### config.mk
export PLATFORM = ihp-sg13g2
export DESIGN_NAME = alu_result_tx
export DESIGN_NICKNAME = d
export VERILOG_FILES = /design/src/rtl/alu_result_tx.sv
export SDC_FILE = /design/constraint.sdc
export NUM_CORES = 1
export LEC_CHECK = 0
export ABC_AREA = 1
export CORE_UTILIZATION = 50
export DETAILED_ROUTE_END_ITERATION = 8
export DONT_BUFFER_PORTS = 1
export PLACE_DENSITY_LB_ADDON = 0.05
export SYNTH_ARGS = -nofsm -noshare
export SYNTH_HDL_FRONTEND = slang
export SYNTH_SLANG_ARGS = --single-unit
### constraint.sdc
create_clock -name clk -period 2.5 [get_ports clk]
set_input_delay 0.25 -clock clk [delete_from_list [all_inputs] [get_ports clk]]
set_output_delay 0.25 -clock clk [all_outputs]
set_load 0.01 [all_outputs]
### src/rtl/alu_result_tx.sv
// alu_result_tx: buffers ALU result bytes plus carry/overflow in a small
// FIFO and sends each entry as a 13-bit framed word on one serial pin.
//
// Ports:
//   clk, rst_n     clock, asynchronous active-low reset
//   in_valid       ALU result below is valid this cycle
//   in_ready       FIFO can accept an entry (not full)
//   in_result      8-bit ALU result
//   in_carry       ALU carry out
//   in_overflow    ALU overflow
//   clr_lost       clear the sticky lost flag
//   tx             serial line, idles high
//   busy           a frame is in progress
//   fifo_count     occupied FIFO entries
//   lost           sticky: a result was offered while the FIFO was full
//
// Frame: start(0), result[0..7], carry, overflow, even parity, stop(1).

module alu_result_tx #(
   parameter int CLKS_PER_BIT = 4,
   parameter int FIFO_DEPTH   = 4
) (
   input  logic                          clk,
   input  logic                          rst_n,
   input  logic                          in_valid,
   output logic                          in_ready,
   input  logic [7:0]                    in_result,
   input  logic                          in_carry,
   input  logic                          in_overflow,
   input  logic                          clr_lost,
   output logic                          tx,
   output logic                          busy,
   output logic [$clog2(FIFO_DEPTH):0]   fifo_count,
   output logic                          lost
);

   localparam int AW = $clog2(FIFO_DEPTH);
   localparam int CW = AW + 1;
   localparam int BW = $clog2(CLKS_PER_BIT);

   localparam logic [CW-1:0] DEPTH_C = CW'(FIFO_DEPTH);
   localparam logic [BW-1:0] BAUD_LAST = BW'(CLKS_PER_BIT - 1);

   typedef enum logic [2:0] {
      S_IDLE,
      S_START,
      S_PAYLOAD,
      S_PARITY,
      S_STOP
   } state_t;

   // FIFO storage and bookkeeping
   logic [9:0]    r_mem [FIFO_DEPTH];
   logic [AW-1:0] r_wptr;
   logic [AW-1:0] r_rptr;
   logic [CW-1:0] r_count;
   logic          r_lost;

   // Transmitter state
   state_t        r_state;
   logic [BW-1:0] r_baud;
   logic [3:0]    r_bitcnt;
   logic [9:0]    r_shift;
   logic          r_parity;
   logic          r_tx;
   logic          r_busy;

   logic          w_full;
   logic          w_push;
   logic          w_pop;
   logic          w_baud_end;
   logic [9:0]    w_head;

   assign w_full     = (r_count == DEPTH_C);
   assign w_push     = in_valid && !w_full;
   // The transmitter only takes a new entry while idle.
   assign w_pop      = (r_state == S_IDLE) && (r_count != '0);
   assign w_baud_end = (r_baud == BAUD_LAST);
   assign w_head     = r_mem[r_rptr];

   assign in_ready   = !w_full;
   assign fifo_count = r_count;
   assign lost       = r_lost;
   assign tx         = r_tx;
   assign busy       = r_busy;

   // Storage is not reset; occupancy is tracked by r_count alone.
   always_ff @(posedge clk) begin
      if (w_push) begin
         r_mem[r_wptr] <= {in_overflow, in_carry, in_result};
      end
   end

   always_ff @(posedge clk or negedge rst_n) begin
      if (!rst_n) begin
         r_wptr  <= '0;
         r_rptr  <= '0;
         r_count <= '0;
      end else begin
         if (w_push) begin
            r_wptr <= r_wptr + AW'(1);
         end
         if (w_pop) begin
            r_rptr <= r_rptr + AW'(1);
         end
         case ({w_push, w_pop})
            2'b10:   r_count <= r_count + CW'(1);
            2'b01:   r_count <= r_count - CW'(1);
            default: r_count <= r_count;
         endcase
      end
   end

   // Set has priority over clear.
   always_ff @(posedge clk or negedge rst_n) begin
      if (!rst_n) begin
         r_lost <= 1'b0;
      end else if (in_valid && w_full) begin
         r_lost <= 1'b1;
      end else if (clr_lost) begin
         r_lost <= 1'b0;
      end
   end

   // tx/busy are registered with the state so the line never sees
   // a combinational path from the FIFO.
   always_ff @(posedge clk or negedge rst_n) begin
      if (!rst_n) begin
         r_state  <= S_IDLE;
         r_baud   <= '0;
         r_bitcnt <= '0;
         r_shift  <= '0;
         r_parity <= 1'b0;
         r_tx     <= 1'b1;
         r_busy   <= 1'b0;
      end else begin
         unique case (r_state)
            S_IDLE: begin
               r_baud   <= '0;
               r_bitcnt <= '0;
               if (w_pop) begin
                  r_shift  <= w_head;
                  r_parity <= ^w_head;
                  r_tx     <= 1'b0;
                  r_busy   <= 1'b1;
                  r_state  <= S_START;
               end else begin
                  r_tx     <= 1'b1;
                  r_busy   <= 1'b0;
               end
            end
            S_START: begin
               if (w_baud_end) begin
                  r_baud  <= '0;
                  r_tx    <= r_shift[0];
                  r_state <= S_PAYLOAD;
               end else begin
                  r_baud  <= r_baud + BW'(1);
               end
            end
            S_PAYLOAD: begin
               if (w_baud_end) begin
                  r_baud <= '0;
                  if (r_bitcnt == 4'd9) begin
                     r_tx    <= r_parity;
                     r_state <= S_PARITY;
                  end else begin
                     // Next bit is the one about to shift into bit 0.
                     r_bitcnt <= r_bitcnt + 4'd1;
                     r_shift  <= {1'b0, r_shift[9:1]};
                     r_tx     <= r_shift[1];
                  end
               end else begin
                  r_baud <= r_baud + BW'(1);
               end
            end
            S_PARITY: begin
               if (w_baud_end) begin
                  r_baud  <= '0;
                  r_tx    <= 1'b1;
                  r_state <= S_STOP;
               end else begin
                  r_baud  <= r_baud + BW'(1);
               end
            end
            S_STOP: begin
               if (w_baud_end) begin
                  r_baud  <= '0;
                  r_busy  <= 1'b0;
                  r_state <= S_IDLE;
               end else begin
                  r_baud  <= r_baud + BW'(1);
               end
            end
            default: begin
               r_state <= S_IDLE;
               r_tx    <= 1'b1;
               r_busy  <= 1'b0;
            end
         endcase
      end
   end

endmodule
### ihp-sg13g2_excerpts/config.mk
# Some lines of ihp-sg13g2/config.mk
# A value set with ?= is a default, which the design's own settings replace.
export DONT_USE_CELLS += \
sg13g2_lgcp_1 \
sg13g2_sighold \
sg13g2_slgcp_1 \
sg13g2_dfrbp_2
export IO_PLACER_V ?= Metal2
export IO_PLACER_H ?= Metal3
export MIN_ROUTING_LAYER    ?= Metal2
export MAX_ROUTING_LAYER    ?= Metal5
### ihp-sg13g2_excerpts/tech.lef
# Some lines of ihp-sg13g2/lef/sg13g2_tech.lef
LAYER Metal1
  TYPE ROUTING ;
  DIRECTION HORIZONTAL ;
  PITCH 0.42 ;
  WIDTH 0.16 ;
END Metal1
LAYER Metal2
  TYPE ROUTING ;
  DIRECTION VERTICAL ;
  PITCH 0.48 ;
  WIDTH 0.20 ;
END Metal2
LAYER Metal3
  TYPE ROUTING ;
  DIRECTION HORIZONTAL ;
  PITCH 0.42 ;
  WIDTH 0.20 ;
END Metal3
LAYER Metal4
  TYPE ROUTING ;
  DIRECTION VERTICAL ;
  PITCH 0.48 ;
  WIDTH 0.20 ;
END Metal4
LAYER Metal5
  TYPE ROUTING ;
  DIRECTION HORIZONTAL ;
  PITCH 0.42 ;
  WIDTH 0.20 ;
END Metal5
# Some lines of ihp-sg13g2/lef/sg13g2_stdcell.lef
SITE CoreSite
  CLASS CORE ;
  SIZE 0.48 BY 3.78 ;
END CoreSite
### ihp-sg13g2_excerpts/setRC.tcl
# Some lines of ihp-sg13g2/setRC.tcl
# kohm/um and pF/um, for estimates until the routed wires are extracted.
set_layer_rc -layer Metal2 -resistance 2.53519E-03 -capacitance 1.69121E-04
set_layer_rc -layer Metal3 -resistance 1.54329E-03 -capacitance 1.82832E-04
set_layer_rc -layer Metal4 -resistance 6.31424E-04 -capacitance 1.66454E-04
set_layer_rc -layer Metal5 -resistance 6.84051E-04 -capacitance 8.57431E-05
set_wire_rc -signal -resistance 2.07259E-03 -capacitance 1.73072E-04
set_wire_rc -clock -resistance 2.48603E-03 -capacitance 1.44812E-04
### ihp-sg13g2_excerpts/cells.lib
/* Parts of the Liberty data used for synthesis and timing (excerpt, values as in the source).
   Cells: for some kinds of gate, the type with the most total area after synthesis of the first
   run. It also covers part of the worst setup path after synthesis of the first run. Some of that
   path's arcs have their delay table, with only the index points near the path's slews and loads.
   Of an arc's conditions, only those that set its delay on the path are kept. Other cells,
   attributes and tables are omitted. */
/* ihp-sg13g2/lib/sg13g2_stdcell_typ_1p20V_25C.lib */
library (sg13g2_stdcell_typ_1p20V_25C) {
  delay_model : table_lookup;
  capacitive_load_unit (1,pf);
  leakage_power_unit : "1pW";
  time_unit : "1ns";
  voltage_unit : "1V";
  input_threshold_pct_fall : 50;
  input_threshold_pct_rise : 50;
  nom_temperature : 25;
  nom_voltage : 1.2;
  output_threshold_pct_fall : 50;
  output_threshold_pct_rise : 50;
  slew_lower_threshold_pct_fall : 20;
  slew_lower_threshold_pct_rise : 20;
  slew_upper_threshold_pct_fall : 80;
  slew_upper_threshold_pct_rise : 80;
  operating_conditions (sg13g2_stdcell_typ_1p20V_25C) {
    process : 1;
    temperature : 25;
    voltage : 1.2;
  }
  lu_table_template (TIMING_DELAY_7x7ds1) {
    variable_1 : input_net_transition;
    variable_2 : total_output_net_capacitance;
  }
  cell (sg13g2_a21oi_1) {
    area : 9.072;
    cell_leakage_power : 114.477;
    pin (Y) {
      direction : "output";
      function : "!((A1*A2)+B1)";
      timing () {
        related_pin : "A2";
        timing_sense : negative_unate;
        timing_type : combinational;
        cell_fall (TIMING_DELAY_7x7ds1) {
          index_1 ("0.0186, 0.0966");
          index_2 ("0.001, 0.0234, 0.039");
          values ( \
            "0.0437264, 0.138243, 0.202253", \
            "0.0725252, 0.175583, 0.240124" \
          );
        }
      }
    }
    pin (A1) {
      direction : "input";
      capacitance : 0.00301392;
      rise_capacitance : 0.00298592;
      fall_capacitance : 0.00304192;
    }
    pin (A2) {
      direction : "input";
      capacitance : 0.00304949;
      rise_capacitance : 0.00309582;
      fall_capacitance : 0.00300316;
    }
    pin (B1) {
      direction : "input";
      capacitance : 0.00287829;
      rise_capacitance : 0.0029488;
      fall_capacitance : 0.00280779;
    }
  }
  cell (sg13g2_buf_16) {
    area : 45.36;
    pin (X) {
      direction : "output";
      function : "A";
      timing () {
        related_pin : "A";
        timing_sense : positive_unate;
        timing_type : combinational;
        cell_rise (TIMING_DELAY_7x7ds1) {
          index_1 ("0.0186, 0.0966, 0.174, 0.3294");
          index_2 ("0.001, 0.3744, 0.624");
          values ( \
            "0.0559696, 0.129942, 0.174003", \
            "0.09361, 0.168776, 0.212744", \
            "0.118026, 0.195208, 0.238981", \
            "0.153532, 0.234971, 0.278392" \
          );
        }
      }
    }
    pin (A) {
      direction : "input";
      capacitance : 0.0170499;
      rise_capacitance : 0.0173358;
      fall_capacitance : 0.016764;
    }
  }
  cell (sg13g2_dfrbpq_1) {
    area : 48.9888;
    cell_leakage_power : 510.516;
    pin (Q) {
      direction : "output";
      function : "IQ";
      timing () {
        related_pin : "CLK";
        timing_sense : non_unate;
        timing_type : rising_edge;
        cell_rise (TIMING_DELAY_7x7ds1) {
          index_1 ("0.0186, 0.0966, 0.174");
          index_2 ("0.039, 0.0648");
          values ( \
            "0.264872, 0.336742", \
            "0.303134, 0.374646", \
            "0.328671, 0.400172" \
          );
        }
      }
    }
    pin (CLK) {
      direction : "input";
      capacitance : 0.00276968;
      rise_capacitance : 0.00296935;
      fall_capacitance : 0.00253673;
    }
    pin (D) {
      direction : "input";
      capacitance : 0.00141962;
      rise_capacitance : 0.00140953;
      fall_capacitance : 0.00142972;
    }
    pin (RESET_B) {
      direction : "input";
      capacitance : 0.00508666;
      rise_capacitance : 0.00509659;
      fall_capacitance : 0.00507838;
    }
    ff (IQ,IQN) {
      clear : "RESET_B'";
      clocked_on : "CLK";
      next_state : "D";
    }
  }
  cell (sg13g2_inv_1) {
    area : 5.4432;
    cell_leakage_power : 63.0032;
    pin (Y) {
      direction : "output";
      function : "!(A)";
    }
    pin (A) {
      direction : "input";
      capacitance : 0.00286745;
      rise_capacitance : 0.0029192;
      fall_capacitance : 0.00281571;
    }
  }
  cell (sg13g2_nand2_1) {
    area : 7.2576;
    cell_leakage_power : 81.2456;
    pin (Y) {
      direction : "output";
      function : "!(A*B)";
    }
    pin (A) {
      direction : "input";
      capacitance : 0.00288593;
      rise_capacitance : 0.00292764;
      fall_capacitance : 0.00284422;
    }
    pin (B) {
      direction : "input";
      capacitance : 0.00297812;
      rise_capacitance : 0.00309603;
      fall_capacitance : 0.0028602;
    }
  }
  cell (sg13g2_nand3_1) {
    area : 9.072;
    pin (Y) {
      direction : "output";
      function : "!(A*B*C)";
      timing () {
        related_pin : "B";
        timing_sense : negative_unate;
        timing_type : combinational;
        cell_rise (TIMING_DELAY_7x7ds1) {
          index_1 ("0.0186, 0.0966");
          index_2 ("0.001, 0.0234");
          values ( \
            "0.0295372, 0.0930953", \
            "0.057047, 0.136423" \
          );
        }
      }
      timing () {
        related_pin : "C";
        timing_sense : negative_unate;
        timing_type : combinational;
        cell_fall (TIMING_DELAY_7x7ds1) {
          index_1 ("0.0186, 0.0966");
          index_2 ("0.001, 0.0234, 0.039");
          values ( \
            "0.0571511, 0.192513, 0.285443", \
            "0.0828929, 0.223763, 0.317191" \
          );
        }
      }
    }
    pin (A) {
      direction : "input";
      capacitance : 0.00287977;
      rise_capacitance : 0.00291574;
      fall_capacitance : 0.0028438;
    }
    pin (B) {
      direction : "input";
      capacitance : 0.00300949;
      rise_capacitance : 0.00311491;
      fall_capacitance : 0.00290407;
    }
    pin (C) {
      direction : "input";
      capacitance : 0.00297917;
      rise_capacitance : 0.00310025;
      fall_capacitance : 0.00285809;
    }
  }
  cell (sg13g2_o21ai_1) {
    area : 9.072;
    cell_leakage_power : 126.64;
    pin (Y) {
      direction : "output";
      function : "!((A1+A2)*B1)";
      timing () {
        related_pin : "B1";
        timing_sense : negative_unate;
        timing_type : combinational;
        when : "(!A1 * A2)";
        cell_rise (TIMING_DELAY_7x7ds1) {
          index_1 ("0.0186, 0.0966, 0.174");
          index_2 ("0.001, 0.0234, 0.039");
          values ( \
            "0.0262113, 0.103863, 0.156151", \
            "0.049992, 0.147256, 0.200681", \
            "0.0625123, 0.18345, 0.241251" \
          );
        }
      }
    }
    pin (A1) {
      direction : "input";
      capacitance : 0.00337155;
      rise_capacitance : 0.00346418;
      fall_capacitance : 0.00327892;
    }
    pin (A2) {
      direction : "input";
      capacitance : 0.0033406;
      rise_capacitance : 0.00352754;
      fall_capacitance : 0.00315366;
    }
    pin (B1) {
      direction : "input";
      capacitance : 0.00320963;
      rise_capacitance : 0.00329962;
      fall_capacitance : 0.00311964;
    }
  }
  cell (sg13g2_xnor2_1) {
    area : 14.5152;
    pin (Y) {
      direction : "output";
      function : "!(A^B)";
      timing () {
        related_pin : "A";
        timing_sense : positive_unate;
        timing_type : combinational;
        when : "B";
        cell_rise (TIMING_DELAY_7x7ds1) {
          index_1 ("0.0186, 0.0966, 0.174");
          index_2 ("0.001, 0.0234");
          values ( \
            "0.0729248, 0.140903", \
            "0.10391, 0.172873", \
            "0.125105, 0.195179" \
          );
        }
      }
      timing () {
        related_pin : "A";
        timing_sense : non_unate;
        timing_type : combinational;
        cell_rise (TIMING_DELAY_7x7ds1) {
          index_1 ("0.0186, 0.0966");
          index_2 ("0.001, 0.0234");
          values ( \
            "0.0543961, 0.186415", \
            "0.0819378, 0.218583" \
          );
        }
      }
    }
    pin (A) {
      direction : "input";
      capacitance : 0.00562179;
      rise_capacitance : 0.00565498;
      fall_capacitance : 0.0055886;
    }
    pin (B) {
      direction : "input";
      capacitance : 0.00508831;
      rise_capacitance : 0.00510961;
      fall_capacitance : 0.00506701;
    }
  }
}
Use of the excerpt's cells after synthesis of the first run

Cells by type:

| library cell                  | number | total area (sq um) |
|---|---|---|
| dfrbpq_1                      | 70     | 3429.2 |
| nand2_1                       | 100    | 725.8 |
| o21ai_1                       | 62     | 562.5 |
| inv_1                         | 48     | 261.3 |
| a21oi_1                       | 27     | 244.9 |
| nand3_1                       | 20     | 181.4 |
| xnor2_1                       | 10     | 145.2 |
| buf_16                        | 2      | 90.7 |
| types not in the excerpt (20) | 80     | 832.5 |
| all cells                     | 419    | 6473.5 |

Slew, load and delay along the worst setup path after synthesis of the first run

No wires, ideal clock.

Path kind: register -> register
Launch clock arrival: 0.0000 ns

Arcs:

| library cell | arc      | edges        | input slew (ns) | load capacitance (pF) | arc delay (ns) |
|---|---|---|---|---|---|
| dfrbpq_1     | CLK to Q | rise to rise | 0.0000          | 0.0519                | 0.2917 |
| buf_16       | A to X   | rise to rise | 0.2173          | 0.0497                | 0.1381 |
| buf_16       | A to X   | rise to rise | 0.0354          | 0.0309                | 0.0700 |
| a21oi_1      | A2 to Y  | rise to fall | 0.0224          | 0.0031                | 0.0541 |
| o21ai_1      | B1 to Y  | fall to rise | 0.0421          | 0.0058                | 0.0515 |
| nand2_1      | A to Y   | rise to fall | 0.0948          | 0.0056                | 0.0754 |
| xnor2_1      | A to Y   | fall to rise | 0.0570          | 0.0056                | 0.0959 |
| xnor2_1      | A to Y   | rise to rise | 0.0816          | 0.0054                | 0.1114 |
| nand3_1      | C to Y   | rise to fall | 0.0828          | 0.0029                | 0.0902 |
| nand3_1      | B to Y   | fall to rise | 0.0532          | 0.0029                | 0.0478 |
| nand2_1      | A to Y   | rise to fall | 0.0406          | 0.0014                | 0.0385 |

Arrival: 1.0646 ns
Data required time: 2.3802 ns
Slack: 1.3156 ns

==> impl_metrics.tcl, run 1 <==
set metrics [dict create \
    wl_per_cell_um 20.3 \
    clkPwrFrac 0.228 \
    grt_usage 0.0653 \
    dpl.cell_count 463 \
    synth-seq-area-share 0.530 \
    synthDistinctLibCells 28 \
    setup_violations 0 \
    fmax_mhz 644 \
    violations "fanout limit" \
    required_ns 2.70 \
    crit_path_end_kind "flop" \
    syn2layout_area_growth_pct 10.1 \
    clkTransAtPathRegs_ns 0.03 \
    power.share.combinational 0.180 \
    clock_latency_ns 0.33 \
    port_buffers 0 \
    crit_chain "nor2_1 > nand2_1 > nand2_1 > inv_1 > nand3_1 > buf_1 > buf_1 > o21ai_1" \
    cts_tree "built" \
    post_cts_resized 0 \
    cts-htree-levels 4 \
    row_count 29 \
    finalCriticalPeriod_ns 1.55 \
    synth_cells 419 \
    timing.rr.start "fifo_count[0]" \
    grt_pass1_wl_um 16300 \
    cp_top_family "simple AND/OR/NAND/NOR gates" \
    cp.arrival_ns 1.75 \
    yosysWarnings 1 \
    power.internal_mw 2.73 \
    nWellTaps 0 \
    finalHoldViolCount 0 \
    tns_ns 0 \
    die_y_um 149 \
    setup.worst_path.start_class "flop" \
    worst-r2r-setup-slack_ns 0.95 \
    crit_type "flop to flop" \
    wirelength_um 9990 \
    cts_root_buf "buf_4" \
    syn_avg_cell_area_um2 15.5 \
    r2r-end "r_mem[2][3]" \
    grt_overflow 0 \
    cts-hold-fix-buffers 0 \
    drc 0 \
    grt_setup_unrepaired "false" \
    synth_area_um2 6470 \
    grt_pass1_vias 2797 \
    initial_utilization 0.521 \
    drv_fanout 1 \
    dieArea_um2 22100 \
    fp.dieW_um 149 \
    fin_crit_sh 0.621 \
    r2r_cells 8 \
    nets 498 \
    cts_buffers 17 \
    grt_antenna_before_repair 0 \
    tightestPinTransition_ns 0.386 \
    clock_skew_ns 0.00426 \
    cts_sinks 70 \
    viasPerCell 5.59 \
    gp_congestion 0.453 \
    hpwl_um 7310 \
    vdd_drop_max_uv 6360 \
    drtIter0Drc 160 \
    dp_slack_ns 0.928 \
    setup_slack_ns 0.947 \
    drive_gt1_frac 0.0671 \
    p_switching_mw 0.816 \
    grt_max_degree 31 \
    critPathSlowestCell "nand3_1" \
    yosysTopAreaCellShare 0.530 \
    p_per_area_nw_per_um2 498 \
    final_cells 492 \
    status "finished, violations left" \
    swShare 0.230 \
    insertedDiodeCount 0 \
    synth_area_leaders "dfrbpq_1, nand2_1, o21ai_1, inv_1, a21oi_1" \
    core_area_um2 12400 \
    synth-seq-cells 70 \
    cts_setup_buffers 0 \
    crit_fanout 8 \
    clk_path_buf_depth 2 \
    cpPeakStageDelay_ns 0.32 \
    via_count 2749 \
    slew_headroom 0.846 \
    ant_nets 0 \
    first_pass_iters 4 \
    critical_path_buf_inv_count 3 \
    hold_path_class "primary input to asynchronous set/reset pin" \
    p_seq_frac 0.592 \
    p_leak_nw 354 \
    cap_viol_max_count 0 \
    pin_count 21 \
    yosys.area.top_type "dfrbpq_1" \
    drv_slew 0 \
]
==> area by class of cell <==
| type | instances | area (um^2) |
|---|---|---|
| flip-flops and latches | 70 | 3430 |
| clock buffers | 17 | 392 |
| repair buffers | 22 | 178 |
| clock inverters | 10 | 54.4 |
| inverters | 54 | 319 |
| tie cells | 40 | 290 |
| fillers | 729 | 5290 |
| multi-input cells | 279 | 2470 |
==> Yosys cell counts <==
| cell type | instances |
|---|---|
| nand2_1 | 100 |
| dfrbpq_1 | 70 |
| o21ai_1 | 62 |
| inv_1 | 48 |
| a21oi_1 | 27 |
| nand3_1 | 20 |
| nor2_1 | 14 |
| xnor2_1 | 10 |
| buf_2 | 9 |
| a22oi_1 | 8 |
| nor3_1 | 8 |
| nor2b_1 | 7 |
| nor2_2 | 5 |
| inv_2 | 4 |
| nand2_2 | 4 |
| nand2b_1 | 4 |
| buf_8 | 3 |
| xor2_1 | 3 |
| buf_16 | 2 |
| mux2_1 | 2 |
| nand4_1 | 2 |
| a21o_1 | 1 |
| buf_1 | 1 |
| inv_4 | 1 |
| inv_8 | 1 |
| nand3b_1 | 1 |
| nor4_2 | 1 |
| tiehi | 1 |
==> sequential cells by signal, summed over array words and instances (netlist names) <==
register	flops
lost	1
tx	1
r_bitcnt	4
r_state	3
r_parity	1
r_wptr	2
r_shift	10
r_baud	2
busy	1
r_rptr	2
fifo_count	3
r_mem	40
==> power groups by stage <==
| stage | logic (mW) | clock network [mW] | registers (mW) |
|---|---|---|---|
| 2_1_floorplan | 0.532 | 0 | 2.08 |
| 5_1_grt | 0.743 | 0.875 | 2.13 |
| 6_report | 0.641 | 0.809 | 2.10 |
| 3_5_place_dp | 0.638 | 0 | 2.12 |
| 3_3_place_gp | 0.626 | 0 | 2.12 |
| 4_1_cts | 0.643 | 0.830 | 2.11 |
==> cell usage in the layout (no fill, tap or decap) <==
cell	count
dlygate4sd3_1	2
inv_1	58
nand2b_1	4
a22oi_1	8
dfrbpq_1	70
buf_8	16
nor2b_1	7
buf_4	1
xnor2_1	10
nor2_2	5
a21o_1	1
nor3_1	8
nor2_1	14
inv_8	1
nand3b_1	1
o21ai_1	62
inv_2	4
nand3_1	20
mux2_1	2
nand4_1	2
nand2_2	4
nand2_1	100
a21oi_1	27
inv_4	1
buf_1	20
tiehi	40
nor4_2	1
xor2_1	3
==> per-layer routing <==
| layer | vias to the layer above | wire length [um] | global-route usage |
|---|---|---|---|
| Metal4 | 0 | 98 | 0 |
| Metal5 | - | 0 | 0 |
| Metal1 | 1505 | - | - |
| Metal2 | 1212 | 5450 | 0.163 |
| Metal3 | 32 | 4440 | 0.105 |
==> stage by stage <==
step	cell area, um^2	hold slack (ns)	utilization	power (mW)
2_1_floorplan	6760	0.260	-	2.61
6_report	7130	0.0130	0.574	3.55
5_1_grt	7130	-0.00275	0.574	3.75
3_3_place_gp	6650	0.279	0.536	2.74
4_1_cts	7100	0.0117	0.572	3.58
3_5_place_dp	6650	0.273	0.536	2.76
==> cells by family (layout without fill, tap and decap cells) <==
| logic type | after synthesis | count (layout) | share of synthesized area |
|---|---|---|---|
| AND/OR/NAND/NOR | 166 | 166 | 0.206 |
| AO/OA/AOI/OAI | 98 | 98 | 0.140 |
| flip-flops | 70 | 70 | 0.530 |
| buffers and inverters | 69 | 103 | 0.0880 |
| XOR/XNOR | 13 | 13 | 0.0291 |
| multiplexers | 2 | 2 | 0.00561 |
| other | 1 | 40 | 0.00112 |
==> worst max path at each step <==
stage,start,end,cells past startpoint
3_5_place_dp,fifo_count[0],r_mem[2][1],9
3_3_place_gp,fifo_count[0],r_mem[2][0],8
4_1_cts,fifo_count[0],r_mem[2][3],8
6_report,fifo_count[0],r_mem[2][3],8
2_1_floorplan,r_rptr[0],r_parity,10
5_1_grt,fifo_count[0],r_mem[2][1],9
Note: power is estimated with default switching activity, not from simulation.
==> run 2, diff against run 1 <==
--- a/config.mk
+++ b/config.mk
@@ -5,7 +5,7 @@
 export SDC_FILE = /design/constraint.sdc
 export NUM_CORES = 1
 export LEC_CHECK = 0
-export ABC_AREA = 1
+export ABC_AREA = 0
 export CORE_UTILIZATION = 50
 export DETAILED_ROUTE_END_ITERATION = 8
 export DONT_BUFFER_PORTS = 1
==> constraint.sdc (replaced) <==
create_clock -name clk -period 1.25 [get_ports clk]
set_input_delay 0.125 -clock clk [delete_from_list [all_inputs] [get_ports clk]]
set_output_delay 0.125 -clock clk [all_outputs]
set_load 0.01 [all_outputs]
==> run 2 against run 1 <==
Against the previous run:
- synthesized cell count is 37% lower
- worst setup slack worse by 0.89 ns
- via count is 23% lower
- the run still ends with fanout limit unresolved
- combinational power grew to 5.2 times the previous value
- register-to-register slack worse by 0.89 ns
==> impl_metrics.tcl, run 2 <==
set metrics [dict create \
    crit_type "flop to flop" \
    grt_pass1_vias 2315 \
    viasPerCell 5.91 \
    syn_avg_cell_area_um2 23.3 \
    reg_top3 "r_mem: 40 flops, r_shift: 10 flops, r_bitcnt: 4 flops" \
    fmax_mhz 838 \
    nWellTaps 0 \
    first_pass_iters 4 \
    swShare 0.240 \
    violations "fanout limit" \
    synthDistinctLibCells 29 \
    drive_gt1_frac 0.0947 \
    min_to "r_wptr[1]" \
    die_y_um 146 \
    holdWs_ns 0.0443 \
    synth_ff_type "dfrbpq_1" \
    dpl.cell_count 313 \
    grt_usage 0.0614 \
    drv_slew 0 \
    p_switching_mw 2.40 \
    insertedDiodeCount 0 \
    wirelength_um 8800 \
    whs_path_depth 3 \
    crit_fanout 7 \
    power.internal_mw 7.59 \
    placed_area_um2 6490 \
    row_count 28 \
    drc 0 \
    regMostFlops "r_mem" \
    initial_utilization 0.525 \
    nets 365 \
    clkPwrFrac 0.161 \
    yosysMostFrequentCell "dfrbpq_1" \
    netlist_top_cells_count "dfrbpq_1, mux2_1, xnor2_1" \
    setup.worst_path.start_class "flop" \
    p_seq_frac 0.505 \
    power.share.combinational 0.334 \
    required_ns 1.46 \
    port_buffers 0 \
    clk_path_buf_depth 2 \
    grt_pass1_wl_um 14400 \
    power_mw 9.98 \
    clkTransAtPathRegs_ns 0.03 \
    worst-r2r-setup-slack_ns 0.06 \
    yosys.area.top_type "dfrbpq_1" \
    hold_path_class "primary input to flop" \
    crit_path_end_kind "flop" \
    grt_max_degree 31 \
    finalInstanceArea_um2 7220 \
    setup_violations 0 \
    fp.dieW_um 146 \
    syn2layout_area_growth_pct 17.6 \
    dieArea_um2 21300 \
    r2r_cells 7 \
    most-common-layout-cells "dfrbpq_1, mux2_1, tiehi" \
    tns_ns 0 \
    fin_crit_sh 0.954 \
    cts-htree-levels 4 \
    final_common_cell "dfrbpq_1" \
    clock_latency_ns 0.33 \
    timing.rr.start "r_rptr[0]" \
    synth_area_um2 6140 \
    largest_reg_flops 40 \
    gp_congestion 0.455 \
    drtIter0Drc 60 \
    tightestPinTransition_ns 0.244 \
    r2r-end "r_parity" \
    drv_fanout 1 \
    via_count 2120 \
    yosysTopAreaCellShare 0.559 \
    cts_tree "built" \
    synth-seq-cells 70 \
    final_cells 359 \
    grt_setup_unrepaired "true" \
    finalCriticalPeriod_ns 1.19 \
    finalHoldViolCount 0 \
    cp.arrival_ns 1.41 \
    synth-seq-area-share 0.559 \
    core_area_um2 11700 \
    status "finished, violations left" \
    ant_nets 0 \
    p_per_area_nw_per_um2 1380 \
    yosysWarnings 1 \
    synth_area_leaders "dfrbpq_1, mux2_1, mux4_1, xnor2_1, nor2_1" \
    synth_cells 263 \
    p_leak_nw 327 \
    vdd_drop_max_uv 12200 \
    cap_viol_max_count 0 \
    cts_root_buf "buf_4" \
    clock_skew_ns 0.00375 \
    worstHoldStart "in_valid" \
    cts_buffers 17 \
    grt_overflow 0 \
    pin_count 21 \
    grt_antenna_before_repair 0 \
    cts_sinks 70 \
    wl_per_cell_um 24.5 \
    hpwl_um 6280 \
    slew_headroom 0.903 \
]
-- run 2: cell count changes after synthesis, moves of 15 or more --
cell     before  now
nand2_1     100   10
mux2_1        2   58
inv_1        48    9
o21ai_1      62    6
nand3_1      20    5
a21oi_1      27   11
-- run 2: cell type report --
| cell class | count | area, um^2 |
|---|---|---|
| fill | 576 | 4470 |
| sequential | 70 | 3430 |
| multi-input combinational | 170 | 2470 |
| timing repair buffer | 43 | 528 |
| clock buffer | 17 | 392 |
| tie | 40 | 290 |
| clock inverter | 10 | 54.4 |
| inverter | 9 | 49.0 |
-- run 2: worst max-delay path, stage by stage, from the launching register on --
cell      delay, ns
dfrbpq_1       0.19
buf_8          0.10
buf_8          0.10
mux4_1         0.27
xnor2_1        0.12
xnor2_1        0.12
xnor2_1        0.11
a21oi_1        0.07
-- run 2: cell families after synthesis --
logic type | after synthesis | synth area share
compound gates | 25 | 0.0402
xor+xnor | 18 | 0.0426
buf+inv | 22 | 0.0384
flops | 70 | 0.559
mux | 69 | 0.237
other cells | 1 | 0.00118
simple gates | 58 | 0.0819
-- run 2: power by group through the flow --
stage	Clock, mW	Combinational [mW]	Sequential (mW)
after floorplan	0	2.84	4.92
after global placement	0	3.21	5.09
after detailed placement	0	3.28	5.08
after CTS	1.63	3.34	5.06
after global routing	1.74	3.66	5.15
final	1.61	3.33	5.04
-- run 2: metrics by stage --
stage | setup slack [ns] | util
global placement | 0.0702 | 0.556
CTS | 0.0314 | 0.614
finish | 0.0573 | 0.618
global route | -0.0172 | 0.618
floorplan | 0.0528 | -
detailed placement | 0.0441 | 0.556
-- run 2: worst max-delay path by stage --
stage,from,endpoint,depth (start not counted)
3_3_place_gp,r_rptr[0],r_parity,7
2_1_floorplan,r_rptr[0],r_parity,8
6_report,r_rptr[0],r_parity,7
5_1_grt,r_rptr[0],r_parity,7
4_1_cts,r_rptr[1],r_parity,6
3_5_place_dp,r_rptr[1],r_parity,6
-- run 2: routing by layer --
layer	global-route usage	vias to the layer above	routed length, um	part of all wire
Metal1	-	1150	-	-
Metal2	0.155	962	4830	0.55
Metal3	0.0979	8	3940	0.45
Metal4	0	0	32	0.0036
Metal5	0	-	0	0
-- run 2: timing repair --
| item | CTS | global route |
|---|---|---|
| hold buffers | 14 | 0 |
| resized for setup | 0 | 5 |
| endpoints found under the setup margin | 0 | 30 |
| endpoints found under the hold margin | 72 | 0 |
| setup buffers | 0 | 1 |
==> run 3, diff against run 2 <==
--- a/config.mk
+++ b/config.mk
@@ -9,6 +9,8 @@
 export CORE_UTILIZATION = 50
 export DETAILED_ROUTE_END_ITERATION = 8
 export DONT_BUFFER_PORTS = 1
+export GPL_ROUTABILITY_DRIVEN = 0
+export GPL_TIMING_DRIVEN = 0
 export PLACE_DENSITY_LB_ADDON = 0.05
 export SYNTH_ARGS = -nofsm -noshare
 export SYNTH_HDL_FRONTEND = slang
==> run 3 against run 2 <==
Against the previous run:
- the flow finishes with violations (fanout limit, setup timing)
- clock skew up 0.00065 ns
- die area did not move
- via count rose by 5.6%
- core utilization is 2.2 points higher
- flip-flop and latch count stayed put
- hold slack got worse by 0.0034 ns
- highest routed layer unchanged
==> impl_metrics.tcl, run 3 (synthesis gave the netlist of run 2 again) <==
set metrics [dict create \
    crit_type "flop to flop" \
    cts_sinks 70 \
    grt_max_degree 31 \
    cts_tree "built" \
    violations "fanout limit, setup timing" \
    cts_buffers 17 \
    path_common_cell "xnor2_1" \
    ant_nets 0 \
    nFillCells 545 \
    core_area_um2 11700 \
    reg_top3 "r_mem: 40 flops, r_shift: 10 flops, r_bitcnt: 4 flops" \
    clock_skew_ns 0.00439 \
    setup.worst_path.start_class "flop" \
    fin_crit_sh 1.02 \
    critical_path_buf_inv_count 2 \
    grt-busiest-layer "Metal2" \
    port_buffers 0 \
    cpPeakStageDelay_ns 0.25 \
    syn2layout_area_growth_pct 21.7 \
    clk_path_buf_depth 2 \
    nets 380 \
    drv_fanout 1 \
    final_common_cell "dfrbpq_1" \
    status "finished, violations left" \
    grt_usage 0.0636 \
    multiInputGateArea_um2 2500 \
    first_pass_iters 4 \
    die_y_um 146 \
    setup_slack_ns -0.0236 \
    critPathSlowestCell "mux4_1" \
    hpwl_um 6410 \
    crit_fanout 7 \
    grt_pass1_vias 2314 \
    row_count 28 \
    metal4_usage 0 \
    p_per_area_nw_per_um2 1390 \
    initial_utilization 0.525 \
    crit_chain "buf_16 > buf_16 > mux4_1 > xnor2_1 > xnor2_1 > xnor2_1 > xnor2_1 > a21oi_1" \
    grt_antenna_before_repair 0 \
    clkTransAtPathRegs_ns 0.03 \
    tightestPinTransition_ns 0.239 \
    dieArea_um2 21300 \
    finalCriticalPeriod_ns 1.27 \
    largest_reg_flops 40 \
    regMostFlops "r_mem" \
    drtIter0Drc 116 \
    viasPerCell 5.99 \
    slew_headroom 0.905 \
    cp_top_family "XOR/XNOR gates" \
    drive_gt1_frac 0.147 \
    vdd_drop_max_uv 14200 \
    dpl.cell_count 313 \
    grt_pass1_wl_um 14800 \
    grt_overflow 0 \
    wl_per_cell_um 25.0 \
    drv_slew 0 \
    use_metal2 0.166 \
    final_cells 374 \
    via_count 2239 \
    crit_path_end_kind "flop" \
    clock_latency_ns 0.33 \
    pin_count 21 \
    cp.arrival_ns 1.48 \
    cts-htree-levels 4 \
    metal3_usage 0.0966 \
    fmax_mhz 785 \
    grt_setup_unrepaired "true" \
    cap_viol_max_count 0 \
    hold_path_class "primary input to flop" \
    fp.dieW_um 146 \
    most-common-layout-cells "dfrbpq_1, mux2_1, tiehi" \
    drc 0 \
    setup_violations 1 \
    cts_root_buf "buf_4" \
    p_leak_nw 322 \
    insertedDiodeCount 0 \
    wirelength_um 9360 \
    finalHoldViolCount 0 \
    nWellTaps 0 \
    power_mw 10.4 \
    seq_area_um2 3440 \
    required_ns 1.46 \
]
-- run 3: changes by cell type in the layout (fill, tap and decap cells not counted), moves of 3 or more --
cell | before | now
buf_1 | 18 | 23
buf_4 | 3 | 7
nor2_1 | 16 | 13
nor2_2 | 0 | 3
dfrbpq_2 | 1 | 5
dfrbpq_1 | 69 | 65
buf_2 | 5 | 9
-- run 3: what timing repair did --
action	in CTS	in global routing
setup buffers	6	12
endpoints found under the setup margin	46	45
cloned	0	0
hold buffers	14	0
pin swaps	3	7
resized for setup	30	12
endpoints found under the hold margin	72	0
-- run 3: final cells by class --
type,count,share of cell area
tie cells,40,0.0389
multi-input cells,170,0.334
clock inverters,10,0.00729
inverters,9,0.00656
repair buffers,48,0.0833
clock buffers,17,0.0525
plain buffers,10,0.0170
flip-flops and latches,70,0.460
-- run 3: final timing paths --
path / startpoint / to / slack (ns) / depth (start not counted)
min in group asynchronous: rst_n / r_bitcnt[1] / 0.61 / 3
max in group asynchronous: rst_n / r_shift[4] / 0.56 / 3
hold reg to reg: r_baud[1] / r_baud[1] / 0.31 / 2
setup / recovery: r_rptr[0] / r_parity / -0.02 / 8
setup reg to reg: r_rptr[0] / r_parity / -0.02 / 8
hold / removal: in_valid / r_wptr[1] / 0.04 / 3
-- run 3: routing by layer --
layer / vias up / wire [um]
Metal1: 1180 / -
Metal2: 1019 / 5080
Metal3: 40 / 4040
Metal4: 0 / 238
Metal5: - / 0
-- run 3: worst reg2reg max path, delay by kind of cell (launching register included) --
family | cells | stage delay [ns]
flip-flops | 1 | 0.21
AO/OA/AOI/OAI | 1 | 0.07
buffers and inverters | 2 | 0.15
multiplexers | 1 | 0.25
XOR/XNOR | 4 | 0.47
-- run 3: stage by stage --
step	util	area [um^2]	hold WS, ns	setup WS, ns	setup TNS, ns
3_3_place_gp	0.549	6420	0.208	-0.187	-3.63
5_1_grt	0.639	7470	0.0232	-0.0869	-0.0869
4_1_cts	0.626	7310	0.0326	-0.0214	-0.0214
6_report	0.639	7470	0.0409	-0.0236	-0.0236
2_1_floorplan	-	6420	0.206	0.0528	0
3_5_place_dp	0.556	6500	0.209	-0.486	-10.21
-- run 3: power breakdown --
group | internal (mW) | switching, mW | total (mW)
logic | 2.27 | 1.43 | 3.70
clock network | 0.987 | 0.620 | 1.61
registers | 4.59 | 0.477 | 5.06
total | 7.84 | 2.53 | 10.4
